[src/rtl/id_ex_skid_reg_if.sv]
// ID->EX stage handshake bundle: decode-side inputs, EX-side outputs, stall controls and counters.
// The slave modport is the register's view; the master modport is the view of whoever drives it.
interface id_ex_skid_reg_if #(
    parameter int CTRL_W    = 16,
    parameter int PAYLOAD_W = 128,
    parameter int CNT_W     = 16
);
    logic                 flush;
    logic                 hazard;
    logic                 in_valid;
    logic                 in_ready;
    logic [CTRL_W-1:0]    in_ctrl;
    logic [PAYLOAD_W-1:0] in_payload;
    logic                 out_valid;
    logic                 out_ready;
    logic [CTRL_W-1:0]    out_ctrl;
    logic [PAYLOAD_W-1:0] out_payload;
    logic [1:0]           occupancy;
    logic                 cnt_clr;
    logic [CNT_W-1:0]     stall_cnt;
    logic [CNT_W-1:0]     bubble_cnt;
    logic [CNT_W-1:0]     flush_cnt;

    modport slave (
        input  flush, hazard, in_valid, in_ctrl, in_payload, out_ready, cnt_clr,
        output in_ready, out_valid, out_ctrl, out_payload, occupancy,
               stall_cnt, bubble_cnt, flush_cnt
    );

    modport master (
        output flush, hazard, in_valid, in_ctrl, in_payload, out_ready, cnt_clr,
        input  in_ready, out_valid, out_ctrl, out_payload, occupancy,
               stall_cnt, bubble_cnt, flush_cnt
    );
endinterface

[src/rtl/id_ex_skid_reg.sv]
// ID->EX pipeline register with valid/ready handshake, 2-entry skid buffer, hazard stall,
// synchronous flush and saturating performance counters.
module id_ex_skid_reg #(
    parameter int CTRL_W      = 16,
    parameter int PAYLOAD_W   = 128,
    parameter int CNT_W       = 16,
    parameter bit CLR_PAYLOAD = 1'b0
) (
    input logic              clk,
    input logic              rst,
    id_ex_skid_reg_if.slave  bus
);
    localparam logic [CNT_W-1:0] CNT_MAX = '1;

    logic                 r_main_valid;
    logic                 r_skid_valid;
    logic [CTRL_W-1:0]    r_main_ctrl;
    logic [CTRL_W-1:0]    r_skid_ctrl;
    logic [PAYLOAD_W-1:0] r_main_payload;
    logic [PAYLOAD_W-1:0] r_skid_payload;
    logic [CNT_W-1:0]     r_stall_cnt;
    logic [CNT_W-1:0]     r_bubble_cnt;
    logic [CNT_W-1:0]     r_flush_cnt;

    logic w_in_ready;
    logic w_acc;
    logic w_pop;

    // in_ready looks only at the registered skid slot, so out_ready never reaches it combinationally.
    assign w_in_ready = ~r_skid_valid & ~bus.hazard & ~bus.flush;
    assign w_acc      = bus.in_valid & w_in_ready;
    assign w_pop      = r_main_valid & bus.out_ready;

    function automatic logic [CNT_W-1:0] sat_inc(input logic [CNT_W-1:0] v, input logic inc);
        return (inc && (v != CNT_MAX)) ? v + CNT_W'(1) : v;
    endfunction

    // NOTE: every register here is state, so it is written with <= only; a blocking write would
    // let later statements in the same block observe the new value and break the slot transfer.
    // NOTE: payload slots are ordinary flops, not a RAM, so they can and do take the async reset.
    always_ff @(posedge clk or posedge rst) begin
        if (rst) begin
            r_main_valid   <= 1'b0;
            r_skid_valid   <= 1'b0;
            r_main_ctrl    <= '0;
            r_skid_ctrl    <= '0;
            r_main_payload <= '0;
            r_skid_payload <= '0;
        end else if (bus.flush) begin
            r_main_valid <= 1'b0;
            r_skid_valid <= 1'b0;
            r_main_ctrl  <= '0;
            r_skid_ctrl  <= '0;
            if (CLR_PAYLOAD) begin
                r_main_payload <= '0;
                r_skid_payload <= '0;
            end
        end else if (w_pop && r_skid_valid) begin
            r_main_ctrl    <= r_skid_ctrl;
            r_main_payload <= r_skid_payload;
            r_skid_valid   <= 1'b0;
            r_skid_ctrl    <= '0;
        end else if (w_acc && (!r_main_valid || w_pop)) begin
            r_main_valid   <= 1'b1;
            r_main_ctrl    <= bus.in_ctrl;
            r_main_payload <= bus.in_payload;
        end else if (w_acc) begin
            r_skid_valid   <= 1'b1;
            r_skid_ctrl    <= bus.in_ctrl;
            r_skid_payload <= bus.in_payload;
        end else if (w_pop) begin
            // Ctrl of a vacated slot is cleared so a stale command can never resurface.
            r_main_valid <= 1'b0;
            r_main_ctrl  <= '0;
        end
    end

    always_ff @(posedge clk or posedge rst) begin
        if (rst) begin
            r_stall_cnt  <= '0;
            r_bubble_cnt <= '0;
            r_flush_cnt  <= '0;
        end else if (bus.cnt_clr) begin
            r_stall_cnt  <= '0;
            r_bubble_cnt <= '0;
            r_flush_cnt  <= '0;
        end else begin
            r_stall_cnt  <= sat_inc(r_stall_cnt, bus.in_valid & ~w_in_ready & ~bus.flush);
            r_bubble_cnt <= sat_inc(r_bubble_cnt, bus.out_ready & ~r_main_valid);
            r_flush_cnt  <= sat_inc(r_flush_cnt, bus.flush);
        end
    end

    assign bus.in_ready    = w_in_ready;
    assign bus.out_valid   = r_main_valid;
    assign bus.out_ctrl    = r_main_valid ? r_main_ctrl : '0;
    assign bus.out_payload = r_main_payload;
    assign bus.occupancy   = {1'b0, r_main_valid} + {1'b0, r_skid_valid};
    assign bus.stall_cnt   = r_stall_cnt;
    assign bus.bubble_cnt  = r_bubble_cnt;
    assign bus.flush_cnt   = r_flush_cnt;
endmodule
[src/flat_wrapper.sv]
// flat-port wrapper written by rule: the top's interface ports become plain ports
module id_ex_skid_reg_flat 
#(
    parameter int CTRL_W      = 16,
    parameter int PAYLOAD_W   = 128,
    parameter int CNT_W       = 16,
    parameter bit CLR_PAYLOAD = 1'b0
)
  (clk, rst, bus_flush, bus_hazard, bus_in_valid, bus_in_ctrl, bus_in_payload, bus_out_ready, bus_cnt_clr, bus_in_ready, bus_out_valid, bus_out_ctrl, bus_out_payload, bus_occupancy, bus_stall_cnt, bus_bubble_cnt, bus_flush_cnt);
  id_ex_skid_reg_if #(.CTRL_W(CTRL_W), .PAYLOAD_W(PAYLOAD_W), .CNT_W(CNT_W)) bus_i ();
  input logic clk;
  input logic rst;
  input wire logic [$bits(bus_i.flush)-1:0] bus_flush;
  input wire logic [$bits(bus_i.hazard)-1:0] bus_hazard;
  input wire logic [$bits(bus_i.in_valid)-1:0] bus_in_valid;
  input wire logic [$bits(bus_i.in_ctrl)-1:0] bus_in_ctrl;
  input wire logic [$bits(bus_i.in_payload)-1:0] bus_in_payload;
  input wire logic [$bits(bus_i.out_ready)-1:0] bus_out_ready;
  input wire logic [$bits(bus_i.cnt_clr)-1:0] bus_cnt_clr;
  output wire logic [$bits(bus_i.in_ready)-1:0] bus_in_ready;
  output wire logic [$bits(bus_i.out_valid)-1:0] bus_out_valid;
  output wire logic [$bits(bus_i.out_ctrl)-1:0] bus_out_ctrl;
  output wire logic [$bits(bus_i.out_payload)-1:0] bus_out_payload;
  output wire logic [$bits(bus_i.occupancy)-1:0] bus_occupancy;
  output wire logic [$bits(bus_i.stall_cnt)-1:0] bus_stall_cnt;
  output wire logic [$bits(bus_i.bubble_cnt)-1:0] bus_bubble_cnt;
  output wire logic [$bits(bus_i.flush_cnt)-1:0] bus_flush_cnt;
  assign bus_i.flush = bus_flush;
  assign bus_i.hazard = bus_hazard;
  assign bus_i.in_valid = bus_in_valid;
  assign bus_i.in_ctrl = bus_in_ctrl;
  assign bus_i.in_payload = bus_in_payload;
  assign bus_i.out_ready = bus_out_ready;
  assign bus_i.cnt_clr = bus_cnt_clr;
  assign bus_in_ready = bus_i.in_ready;
  assign bus_out_valid = bus_i.out_valid;
  assign bus_out_ctrl = bus_i.out_ctrl;
  assign bus_out_payload = bus_i.out_payload;
  assign bus_occupancy = bus_i.occupancy;
  assign bus_stall_cnt = bus_i.stall_cnt;
  assign bus_bubble_cnt = bus_i.bubble_cnt;
  assign bus_flush_cnt = bus_i.flush_cnt;
  id_ex_skid_reg #(.CTRL_W(CTRL_W), .PAYLOAD_W(PAYLOAD_W), .CNT_W(CNT_W), .CLR_PAYLOAD(CLR_PAYLOAD)) u_core (.clk(clk), .rst(rst), .bus(bus_i));
endmodule
[config.mk]
export PLATFORM = asap7
export DESIGN_NAME = id_ex_skid_reg_flat
export DESIGN_NICKNAME = d
export VERILOG_FILES = /design/src/rtl/id_ex_skid_reg_if.sv /design/src/rtl/id_ex_skid_reg.sv /design/src/flat_wrapper.sv
export SDC_FILE = /design/constraint.sdc
export NUM_CORES = 1
export LEC_CHECK = 0
export BUFFER_PORTS_ARGS = -buffer_cell BUFx2_ASAP7_75t_R
export CORE_MARGIN = 1
export CORE_UTILIZATION = 45
export CORNER = TC
export DETAILED_ROUTE_END_ITERATION = 8
export PLACE_DENSITY = 0.66
export SLEW_MARGIN = 20
export SYNTH_ARGS = -nofsm -noshare
export SYNTH_HDL_FRONTEND = slang
export SYNTH_SLANG_ARGS = --single-unit
[constraint.sdc]
# times in ps, capacitances in fF
create_clock -name clk -period 2980 [get_ports clk]
set_clock_uncertainty 5 [all_clocks]
set_input_delay 298 -clock clk [delete_from_list [all_inputs] [get_ports clk]]
set_output_delay 298 -clock clk [all_outputs]
set_load 5 [all_outputs]
# After elaboration in Yosys (flattened, before gate mapping)

Cells that the tools add are included.

Bitwise operators: 14
Add/subtract/negate cells: 4
Reductions and logical operators: 19
Equal/unequal tests: 7
Mux-type cells: 27

Operator list:

| kind                                                  | count |
|---|---|
| two-way mux 128 bit                                   | 2 |
| two-way mux 16 bit                                    | 16 |
| adder 16 x 1 -> 16 bit, second input constant         | 3 |
| inequality test 16 bit, second input constant         | 3 |
| two-way mux 1 bit                                     | 9 |
| nonzero test 2 bit                                    | 4 |
| bitwise AND 1 bit                                     | 7 |
| NOT 1 bit                                             | 7 |
| AND reduction 2 bit                                   | 3 |
| nonzero test 3 bit                                    | 2 |
| logical AND 1 bit                                     | 5 |
| inequality test 4 bit, second input constant          | 1 |
| AND reduction 4 bit                                   | 1 |
| nonzero test 4 bit                                    | 1 |
| inequality test 3 x 2 -> 1 bit, second input constant | 1 |
| inequality test 3 bit, second input constant          | 1 |
| AND reduction 3 bit                                   | 1 |
| adder 1 x 1 -> 2 bit                                  | 1 |
| inequality test 2 bit, second input constant          | 1 |
| zero test 1 bit                                       | 1 |
| logical OR 1 bit                                      | 1 |

Word-level logic and storage cells: 80
Bits of input ports: 151
Flip-flop bits (word level): 338
Output and inout bits: 196

# Depth between registers and ports, before layout

Gate-level depths: netlist of the first run.

Word-level depth: 9
Gate-level depth with buffers: 9
Mapped depth without buffers: 5

# Least setup slack after synthesis of the first run

OpenSTA, ideal clock, no wires.

Kind: input -> output
Start: input bus_flush
End: output bus_in_ready
Data required time: 2677.0 ps
Setup slack: 2244.5 ps
Data arrival time: 432.5 ps
Stages on the path: 4
Path through: INVx1 BUFx2 BUFx2 AND3x1

Cells in the longest elaborated chain, start to end: 2

Ends and longest elaborated chain:

| item                | RTL line             | source |
|---|---|---|
| from (decl)         | flat_wrapper.sv:13   | `input wire logic [$bits(bus_i.flush)-1:0] bus_flush;` |
| NOT 1 bit (no line) | --                   |  |
| bitwise AND 1 bit   | id_ex_skid_reg.sv:30 | `assign w_in_ready = ~r_skid_valid & ~bus.hazard & ~bus.flush;` |
| to (decl)           | flat_wrapper.sv:20   | `output wire logic [$bits(bus_i.in_ready)-1:0] bus_in_ready;` |

No other way between the ends.

# Worst setup path after layout of the first run

Ends and elaborated chain as after synthesis.

==> impl_metrics.py, run 1 <==
metrics = {
    "outcome": {
        "outcome": "complete, no violations",
    },
    "cts": {
        "htree_levels": 1,
        "cts-resized-gates": 0,
        "clock_path_buffers": 3,
        "cts_tree": "done",
        "cts_made_buffers": 20,
        "insertion_delay_ps": 93,
        "cts.clk_slew.worst_paths_ps": 16,
        "root_buffer": "BUFx8",
        "clock-sinks": 338,
        "cts_setup_buffers": 0,
        "hold_buffers": 0,
    },
    "global_route": {
        "grt_pass1_vias": 15000,
        "grt_pass1_wl_um": 8050,
        "grt-ovfl-total": 0,
        "grt_max_degree": 129,
        "grt_use_total_pct": 9.90,
    },
    "critical_path": {
        "path_max_fanout": 25,
        "startpoint_type": "input port",
        "end_kind": "primary output",
        "arrival_ps": 479,
        "worstRegToRegCells": 6,
        "worst_ep_required_time_ps": 2677,
        "rr_startpoint": "u_core.bus.out_valid",
        "crit_start": "bus_flush",
        "critPathKind": "in2out",
    },
    "cells_and_area": {
        "seq_area_um2": 128,
        "layout_common_cells": "BUFx2 (348), DFFASRHQNx1 (338), TIEHIx1 (338)",
        "fin_util_pct": 54.6,
        "areaGrowthSynthToFinish_pct": 19.8,
        "layout_commonest_cell": "BUFx2",
        "n_antenna_cell": 0,
        "multi_input_area_um2": 89.2,
        "num-fill-cells": 2738,
        "layout-drive-gt1-share_pct": 33.4,
        "nNetsFinal": 2309,
    },
    "job": {
        "cap_violations": 0,
    },
    "routing": {
        "drc": 0,
        "drtIter0Drc": 417,
        "final_antenna_net_count": 0,
        "drt-pass1-iter-count": 4,
        "wl_per_cell_um": 2.24,
        "viasPerCell": 7.23,
        "via_count": 16900,
        "wl_um": 5250,
    },
    "logic_synthesis": {
        "synthFlopType": "DFFASRHQNx1",
        "syn_area_um2": 236,
        "ys_ff_latch": 338,
        "synthCells": 1542,
        "synth_cell_type_count": 42,
        "yosys_warnings": 1,
        "async_reset_ff_share_pct": 100,
        "avgSynthCellArea_um2": 0.153,
        "seq_area_frac_synth_pct": 54.3,
    },
    "timing": {
        "postLayoutSetupSlackWorst_ps": 2198,
        "fmax_ghz": 1.28,
        "finalSetupTns_ps": 0,
        "period_share_pct": 26.2,
        "setup_viol": 0,
        "tightest_slew_ps": 251,
        "slew_viol_final": 0,
        "hold_viol_final": 0,
        "rsz0062_at_grt": "false",
        "max-slew-margin-rel_pct": 21.7,
        "period_needed_ps": 782,
    },
    "placed_design": {
        "routabilityCongestion": 0.559,
        "dp_hpwl_um": 3490,
        "io_buffers": 346,
        "dp_slack_ps": 2200,
    },
    "floorplan": {
        "die_h_um": 24.9,
        "ioPinCount": 347,
        "floorplan.initialDensity_pct": 45.6,
        "fp.dieW_um": 24.9,
        "core-area_um2": 518,
        "die-area_um2": 620,
        "rows": 84,
    },
    "hold_path": {
        "hold_class": "reg2reg",
        "hold_start": "u_core.r_skid_ctrl[0]",
        "min_path_cells": 1,
    },
    "pwr": {
        "p_leak_uw": 0.205,
        "power.density_nw_per_um2": 1190,
        "peakVddDrop_uv": 435,
        "total_power_uw": 336,
    },
}
-- registers in the layout, indices dropped and copies added (netlist names), 16 cells and up --
register                cells
u_core.bus.out_payload    128
u_core.r_skid_payload     128
u_core.bus.bubble_cnt      16
u_core.bus.flush_cnt       16
u_core.bus.stall_cnt       16
u_core.r_main_ctrl         16
u_core.r_skid_ctrl         16
-- Yosys cell counts, types with 2 or more instances --
library cell	instances	share of area, %
OR2x6	2	0.15
NOR2x1	47	1.7
OAI21x1	13	0.64
BUFx6f	17	1.1
INVx1	203	3.8
XNOR2x1	3	0.22
AO32x1	15	0.74
AND4x1	3	0.13
XNOR2x2	15	1.0
OR4x2	7	0.35
AND3x1	16	0.59
AOI21x1	6	0.30
BUFx3	16	0.59
BUFx4f	2	0.099
AND2x2	19	0.70
DFFASRHQNx1	338	54
NOR3x1	4	0.27
OR2x2	6	0.22
OR5x1	3	0.15
OR4x1	21	0.91
NAND2x1	268	9.9
OA21x2	135	5.8
BUFx12f	2	0.22
OA211x2	133	6.6
AND5x1	2	0.099
AO221x1	15	0.93
OR3x1	14	0.52
AOI211x1	2	0.15
AO21x1	134	5.0
BUFx2	69	2.1
-- stage by stage --
stage          hold slack (ps)  area [um^2]  std cells
2_1_floorplan             49.5          251       1879
3_3_place_gp              52.4          273       2298
3_5_place_dp              53.0          273       2298
4_1_cts                   52.6          280       2332
5_1_grt                   53.2          283       2338
6_report                  52.4          283       2338
-- critical path: stages --
cell	delay (ps)
BUFx2	24
INVx1	81
AND3x1	44
BUFx2	29
-- cell families after synthesis --
family                    count (synthesis)  synth area share (%)
AOI/OAI and AO/OA                       456                  20.4
xor gates and xnor gates                 19                  1.31
buffers and inverters                   311                  7.91
DFF                                     338                  54.3
other                                     1                0.0185
and+or+nand+nor                         417                  16.1
-- metal layers --
metal / share of wire [%] / global-route usage, % / vias to the layer above / wire length (um)
M5: 3.9 / 2.40 / 0 / 205
M2: 36 / 23.5 / 9552 / 1900
M3: 47 / 19.3 / 1145 / 2480
M6: 0 / 0 / 0 / 0
M1: - / - / 5988 / -
M7: 0 / 0 / - / 0
M4: 13 / 3.64 / 210 / 664
-- where the power goes --
part           internal (uW)  switching [uW]
Sequential               137            12.6
Clock                   51.7            47.2
Combinational           36.8            50.3
-- cell type report --
| type | instances | share of cell area (%) |
|---|---|---|
| Inverter | 205 | 3.20 |
| Tap cell | 168 | 1.73 |
| Clock buffer | 27 | 2.56 |
| Clock inverter | 7 | 0.196 |
| Timing Repair Buffer | 363 | 10.2 |
| Tie cell | 338 | 5.23 |
| Multi-Input combinational cell | 892 | 31.6 |
| Sequential cell | 338 | 45.3 |
-- worst paths after layout --
check	slack (ps)	endpoint
max reg2reg	2402	u_core.r_skid_payload[124]
max	2198	bus_in_ready
min in group asynchronous	215	u_core.r_skid_ctrl[1]
min	52	u_core.r_skid_ctrl[0]
min reg2reg	52	u_core.r_skid_ctrl[0]
max in group asynchronous	2488	u_core.bus.out_payload[26]
Note: power is estimated with default switching activity, not from simulation.
==> inputs of run 2 (changes only) <==
==> constraint.sdc (replaced) <==
# times in ps, capacitances in fF
create_clock -name clk -period 770 [get_ports clk]
set_clock_uncertainty 5 [all_clocks]
set_input_delay 77 -clock clk [delete_from_list [all_inputs] [get_ports clk]]
set_output_delay 77 -clock clk [all_outputs]
set_load 5 [all_outputs]
==> impl_metrics.py, run 2 (synthesis gave the netlist of run 1 again) <==
metrics = {
    "outcome": {
        "outcome": "finished with violations",
        "failed_checks": "slew limit",
    },
    "routing": {
        "drtIter0Drc": 418,
        "via_count": 17000,
        "wl_per_cell_um": 2.23,
        "viasPerCell": 7.16,
        "final_antenna_net_count": 0,
        "drt-pass1-iter-count": 4,
        "wl_um": 5300,
        "drc": 0,
    },
    "critical_path": {
        "end_kind": "flip-flop",
        "critPathKind": "reg2reg",
        "ff2ff_setup_slack_ps": 238,
        "path_max_fanout": 85,
        "arrival_ps": 595,
        "worst_ep_required_time_ps": 833,
        "startpoint_type": "flip-flop",
    },
    "floorplan": {
        "die-area_um2": 620,
        "core-area_um2": 518,
        "fp.dieW_um": 24.9,
        "die_h_um": 24.9,
        "ioPinCount": 347,
        "floorplan.initialDensity_pct": 45.6,
        "rows": 84,
    },
    "global_route": {
        "m3_usage_pct": 20.0,
        "grt_pass1_wl_um": 8150,
        "grt_pass1_vias": 15200,
        "grt_use_total_pct": 9.97,
        "grt_busiest_layer": "M2",
        "grt_max_degree": 129,
        "globalRoutem4Util_pct": 3.28,
        "grt_use_m2_pct": 23.5,
        "grt-ovfl-total": 0,
    },
    "cells_and_area": {
        "finalInstanceArea_um2": 285,
        "multi_input_area_um2": 89.2,
        "layout-drive-gt1-share_pct": 34.6,
        "fin_cells": 2379,
        "seq_area_um2": 128,
        "layout_commonest_cell": "BUFx2",
        "areaGrowthSynthToFinish_pct": 20.7,
        "num-fill-cells": 2665,
        "nNetsFinal": 2349,
        "layout_common_cells": "BUFx2 (394), DFFASRHQNx1 (338), TIEHIx1 (338)",
        "n_antenna_cell": 0,
    },
    "cts": {
        "root_buffer": "BUFx8",
        "htree_levels": 1,
        "clock-sinks": 338,
        "clock_path_buffers": 3,
        "insertion_delay_ps": 92,
        "cts.clk_slew.worst_paths_ps": 17,
        "cts_tree": "done",
        "cts_made_buffers": 20,
        "cts_setup_buffers": 0,
    },
    "timing": {
        "max-slew-margin-rel_pct": -28.9,
        "hold_viol_final": 0,
        "setup_viol": 0,
        "period_needed_ps": 532,
        "postLayoutSetupSlackWorst_ps": 238,
        "finalSetupTns_ps": 0,
        "slew_viol_final": 86,
        "period_share_pct": 69.1,
        "tightest_slew_ps": 413,
        "fmax_ghz": 1.88,
        "rsz0062_at_grt": "false",
    },
    "placed_design": {
        "postPlaceCellArea_um2": 273,
        "dp_slack_ps": 286,
        "routabilityCongestion": 0.567,
        "io_buffers": 346,
        "dp_hpwl_um": 3510,
        "placed_cells_incl_taps": 2299,
    },
    "pwr": {
        "p_leak_uw": 0.205,
        "power.density_nw_per_um2": 4600,
        "peakVddDrop_uv": 1730,
    },
    "job": {
        "cap_violations": 0,
    },
    "hold_path": {
        "hold_class": "in2reg",
    },
}
[run 2: power breakdown]
part	leakage [uW]	internal (uW)	total, uW	switching (uW)
sequential	0.0588	531	580	49.7
clock	0.0120	206	389	183
combinational	0.134	145	340	195
total	0.205	881	1310	428
[run 2: repair_timing]
item                                   CTS  global route
endpoints found under the hold margin   14            69
hold buffers                            14            29
resized for setup                        0             0
[run 2: critical path, cell delays in order (launching register included)]
cell,delay [ps]
DFFASRHQNx1,149
INVx2,38
AND3x1,78
BUFx6f,51
OA211x2,64
AO21x1,18
[run 2: final timing paths]
kind | startpoint | endpoint | cells after the start
worst max-delay path | u_core.bus.out_valid | u_core.bus.out_payload[105] | 5
worst min-delay path | bus_in_payload[64] | u_core.r_skid_payload[64] | 2
worst max register to register | u_core.bus.out_valid | u_core.bus.out_payload[105] | 5
worst min register to register | u_core.r_skid_ctrl[0] | u_core.r_skid_ctrl[0] | 1
max in group asynchronous | rst | u_core.r_skid_payload[58] | 6
min in group asynchronous | rst | u_core.bus.flush_cnt[8] | 3
[run 2: per-stage QoR]
stage | hold WS [ps] | utilization (%) | power, uW
after global placement | 52.5 | 52.7 | 921
after CTS | 0.218 | 54.4 | 1310
after floorplan | 49.5 | - | 841
final | 3.83 | 55.0 | 1310
after global routing | 0.0106 | 55.0 | 1350
after detailed placement | 51.5 | 52.7 | 925
[run 2: area by class of cell]
class,count,area share (%)
tie,338,5.19
timing repair buffer,403,10.8
clock buffer,31,2.67
multi-input combinational,892,31.3
inverter,205,3.20
sequential,338,45.0
tap,168,1.72
clock inverter,4,0.118
[run 2: routing by layer]
| layer | share of wire [%] | vias up | routed length [um] |
|---|---|---|---|
| M2 | 36 | 9590 | 1930 |
| M3 | 48 | 1149 | 2550 |
| M6 | 0 | 0 | 0 |
| M4 | 12 | 223 | 621 |
| M7 | 0 | - | 0 |
| M1 | - | 6069 | - |
| M5 | 3.7 | 0 | 197 |
==> inputs of run 3 (changes only) <==
--- a/config.mk
+++ b/config.mk
@@ -10,7 +10,7 @@
 export CORE_UTILIZATION = 45
 export CORNER = TC
 export DETAILED_ROUTE_END_ITERATION = 8
-export PLACE_DENSITY = 0.66
+export PLACE_DENSITY = 0.69
 export SLEW_MARGIN = 20
 export SYNTH_ARGS = -nofsm -noshare
 export SYNTH_HDL_FRONTEND = slang
==> constraint.sdc (replaced) <==
# times in ps, capacitances in fF
create_clock -name clk -period 480 [get_ports clk]
set_clock_uncertainty 5 [all_clocks]
set_input_delay 48 -clock clk [delete_from_list [all_inputs] [get_ports clk]]
set_output_delay 48 -clock clk [all_outputs]
set_load 5 [all_outputs]
==> impl_metrics.py, run 3 (synthesis gave the netlist of run 1 again) <==
metrics = {
    "outcome": {
        "outcome": "finished with violations",
        "failed_checks": "slew limit, setup timing",
    },
    "critical_path": {
        "worstRegToRegCells": 5,
        "critPathMaxStageDelay_ps": 121,
        "worst_ep_required_time_ps": 554,
        "path_cells": "NOR2x1, AND3x2, OR2x6, OA211x2, AO21x1",
        "end_kind": "flip-flop",
        "startpoint_type": "flip-flop",
        "arrival_ps": 577,
        "path_max_fanout": 128,
        "critPathKind": "reg2reg",
        "cp_slowest_cell": "OA211x2",
    },
    "routing": {
        "viasPerCell": 6.93,
        "wl_um": 5560,
        "drc": 0,
        "drt-pass1-iter-count": 6,
        "drtIter0Drc": 485,
        "final_antenna_net_count": 0,
        "wl_per_cell_um": 2.10,
        "via_count": 18400,
    },
    "global_route": {
        "grt_max_degree": 160,
        "grt-ovfl-total": 0,
        "grt_pass1_vias": 16900,
        "grt_pass1_wl_um": 8720,
        "grt_use_total_pct": 10.6,
    },
    "timing": {
        "rsz0062_at_grt": "false",
        "period_needed_ps": 502,
        "postLayoutSetupSlackWorst_ps": -22.3,
        "period_share_pct": 105,
        "max-slew-margin-rel_pct": -22.8,
        "setup_viol": 38,
        "hold_viol_final": 0,
        "slew_viol_final": 53,
        "finalSetupTns_ps": -631,
        "tightest_slew_ps": 393,
        "whs_ps": 4.10,
        "fmax_ghz": 1.99,
    },
    "pwr": {
        "peakVddDrop_uv": 2680,
        "switching_share_pct": 32.9,
        "p_leak_uw": 0.225,
        "p_switching_uw": 709,
        "power.density_nw_per_um2": 7070,
        "p_int_uw": 1450,
        "pwr-share-seq_pct": 43.1,
        "pwr-share-comb_pct": 27.2,
        "clkPwrFrac_pct": 29.7,
    },
    "cells_and_area": {
        "nNetsFinal": 2617,
        "layout_common_cells": "BUFx2 (647), DFFASRHQNx1 (338), TIEHIx1 (338)",
        "multi_input_area_um2": 89.2,
        "areaGrowthSynthToFinish_pct": 29.2,
        "layout-drive-gt1-share_pct": 41.7,
        "num-fill-cells": 2572,
        "finalInstanceArea_um2": 305,
        "fin_util_pct": 58.9,
        "n_antenna_cell": 0,
        "layout_commonest_cell": "BUFx2",
        "seq_area_um2": 128,
    },
    "cts": {
        "insertion_delay_ps": 92,
        "clock_path_buffers": 3,
        "root_buffer": "BUFx8",
        "cts.clk_slew.worst_paths_ps": 19,
        "cts_tree": "done",
        "cts_made_buffers": 20,
        "clock-sinks": 338,
        "htree_levels": 1,
    },
    "hold_path": {
        "hold_class": "in2reg",
        "min_path_cells": 4,
    },
    "floorplan": {
        "floorplan.initialDensity_pct": 45.6,
        "rows": 84,
        "die_h_um": 24.9,
        "die-area_um2": 620,
        "core-area_um2": 518,
        "ioPinCount": 347,
        "fp.dieW_um": 24.9,
    },
    "placed_design": {
        "io_buffers": 346,
        "routabilityCongestion": 0.561,
        "postPlaceCellArea_um2": 274,
        "dp_hpwl_um": 3600,
    },
    "job": {
        "cap_violations": 0,
    },
}
run 3: per-stage QoR:
stage,cells,setup WS (ps),power [uW]
2_1_floorplan,1879,124,1350
3_3_place_gp,2311,103,1480
3_5_place_dp,2311,96.6,1480
4_1_cts,2641,92.3,2160
5_1_grt,2648,64.5,2210
6_report,2648,-22.3,2160
run 3: layer usage:
| layer | up-vias | routed length (um) | track usage, % |
|---|---|---|---|
| M6 | 0 | 0 | 0 |
| M2 | 10200 | 1980 | 25.1 |
| M1 | 6604 | - | - |
| M5 | 0 | 189 | 2.25 |
| M7 | - | 0 | 0 |
| M3 | 1357 | 2690 | 21.5 |
| M4 | 213 | 706 | 3.15 |
run 3: area by class of cell:
class / count / share of cell area, %
clock buffer: 28 / 2.47
multi-input combinational: 892 / 29.2
inverter: 205 / 3.00
sequential: 338 / 42.0
timing repair buffer: 671 / 16.5
clock inverter: 8 / 0.316
tap: 168 / 1.61
tie: 338 / 4.85
run 3: worst paths after layout:
check | slack [ps] | endpoint | startpoint
max | -22 | u_core.bus.out_payload[98] | u_core.r_skid_valid
min | 4 | u_core.r_skid_ctrl[5] | bus_in_ctrl[5]
max reg2reg | -22 | u_core.bus.out_payload[98] | u_core.r_skid_valid
min reg2reg | 56 | u_core.bus.bubble_cnt[15] | u_core.bus.bubble_cnt[15]
max in group asynchronous | 213 | u_core.r_skid_payload[58] | rst
min in group asynchronous | 18 | u_core.bus.flush_cnt[10] | rst
run 3: critical path, delay by kind of cell (launching register included):
kind / cells / cell delay, ps
AO/OA/AOI/OAI: 2 / 146
flip-flops: 1 / 96
AND/OR/NAND/NOR: 3 / 121
run 3: timing repair:
| item | CTS | global route |
|---|---|---|
| hold buffers | 294 | 6 |
| endpoints found under the hold margin | 310 | 7 |
| resized for setup | 0 | 0 |
| setup buffers | 0 | 0 |
run 3: power groups by stage:
stage	combinational (uW)	sequential [uW]	clock [uW]
2_1_floorplan	407	940	0
3_3_place_gp	536	943	0
3_5_place_dp	539	945	0
4_1_cts	582	930	645
5_1_grt	609	935	669
6_report	586	929	640
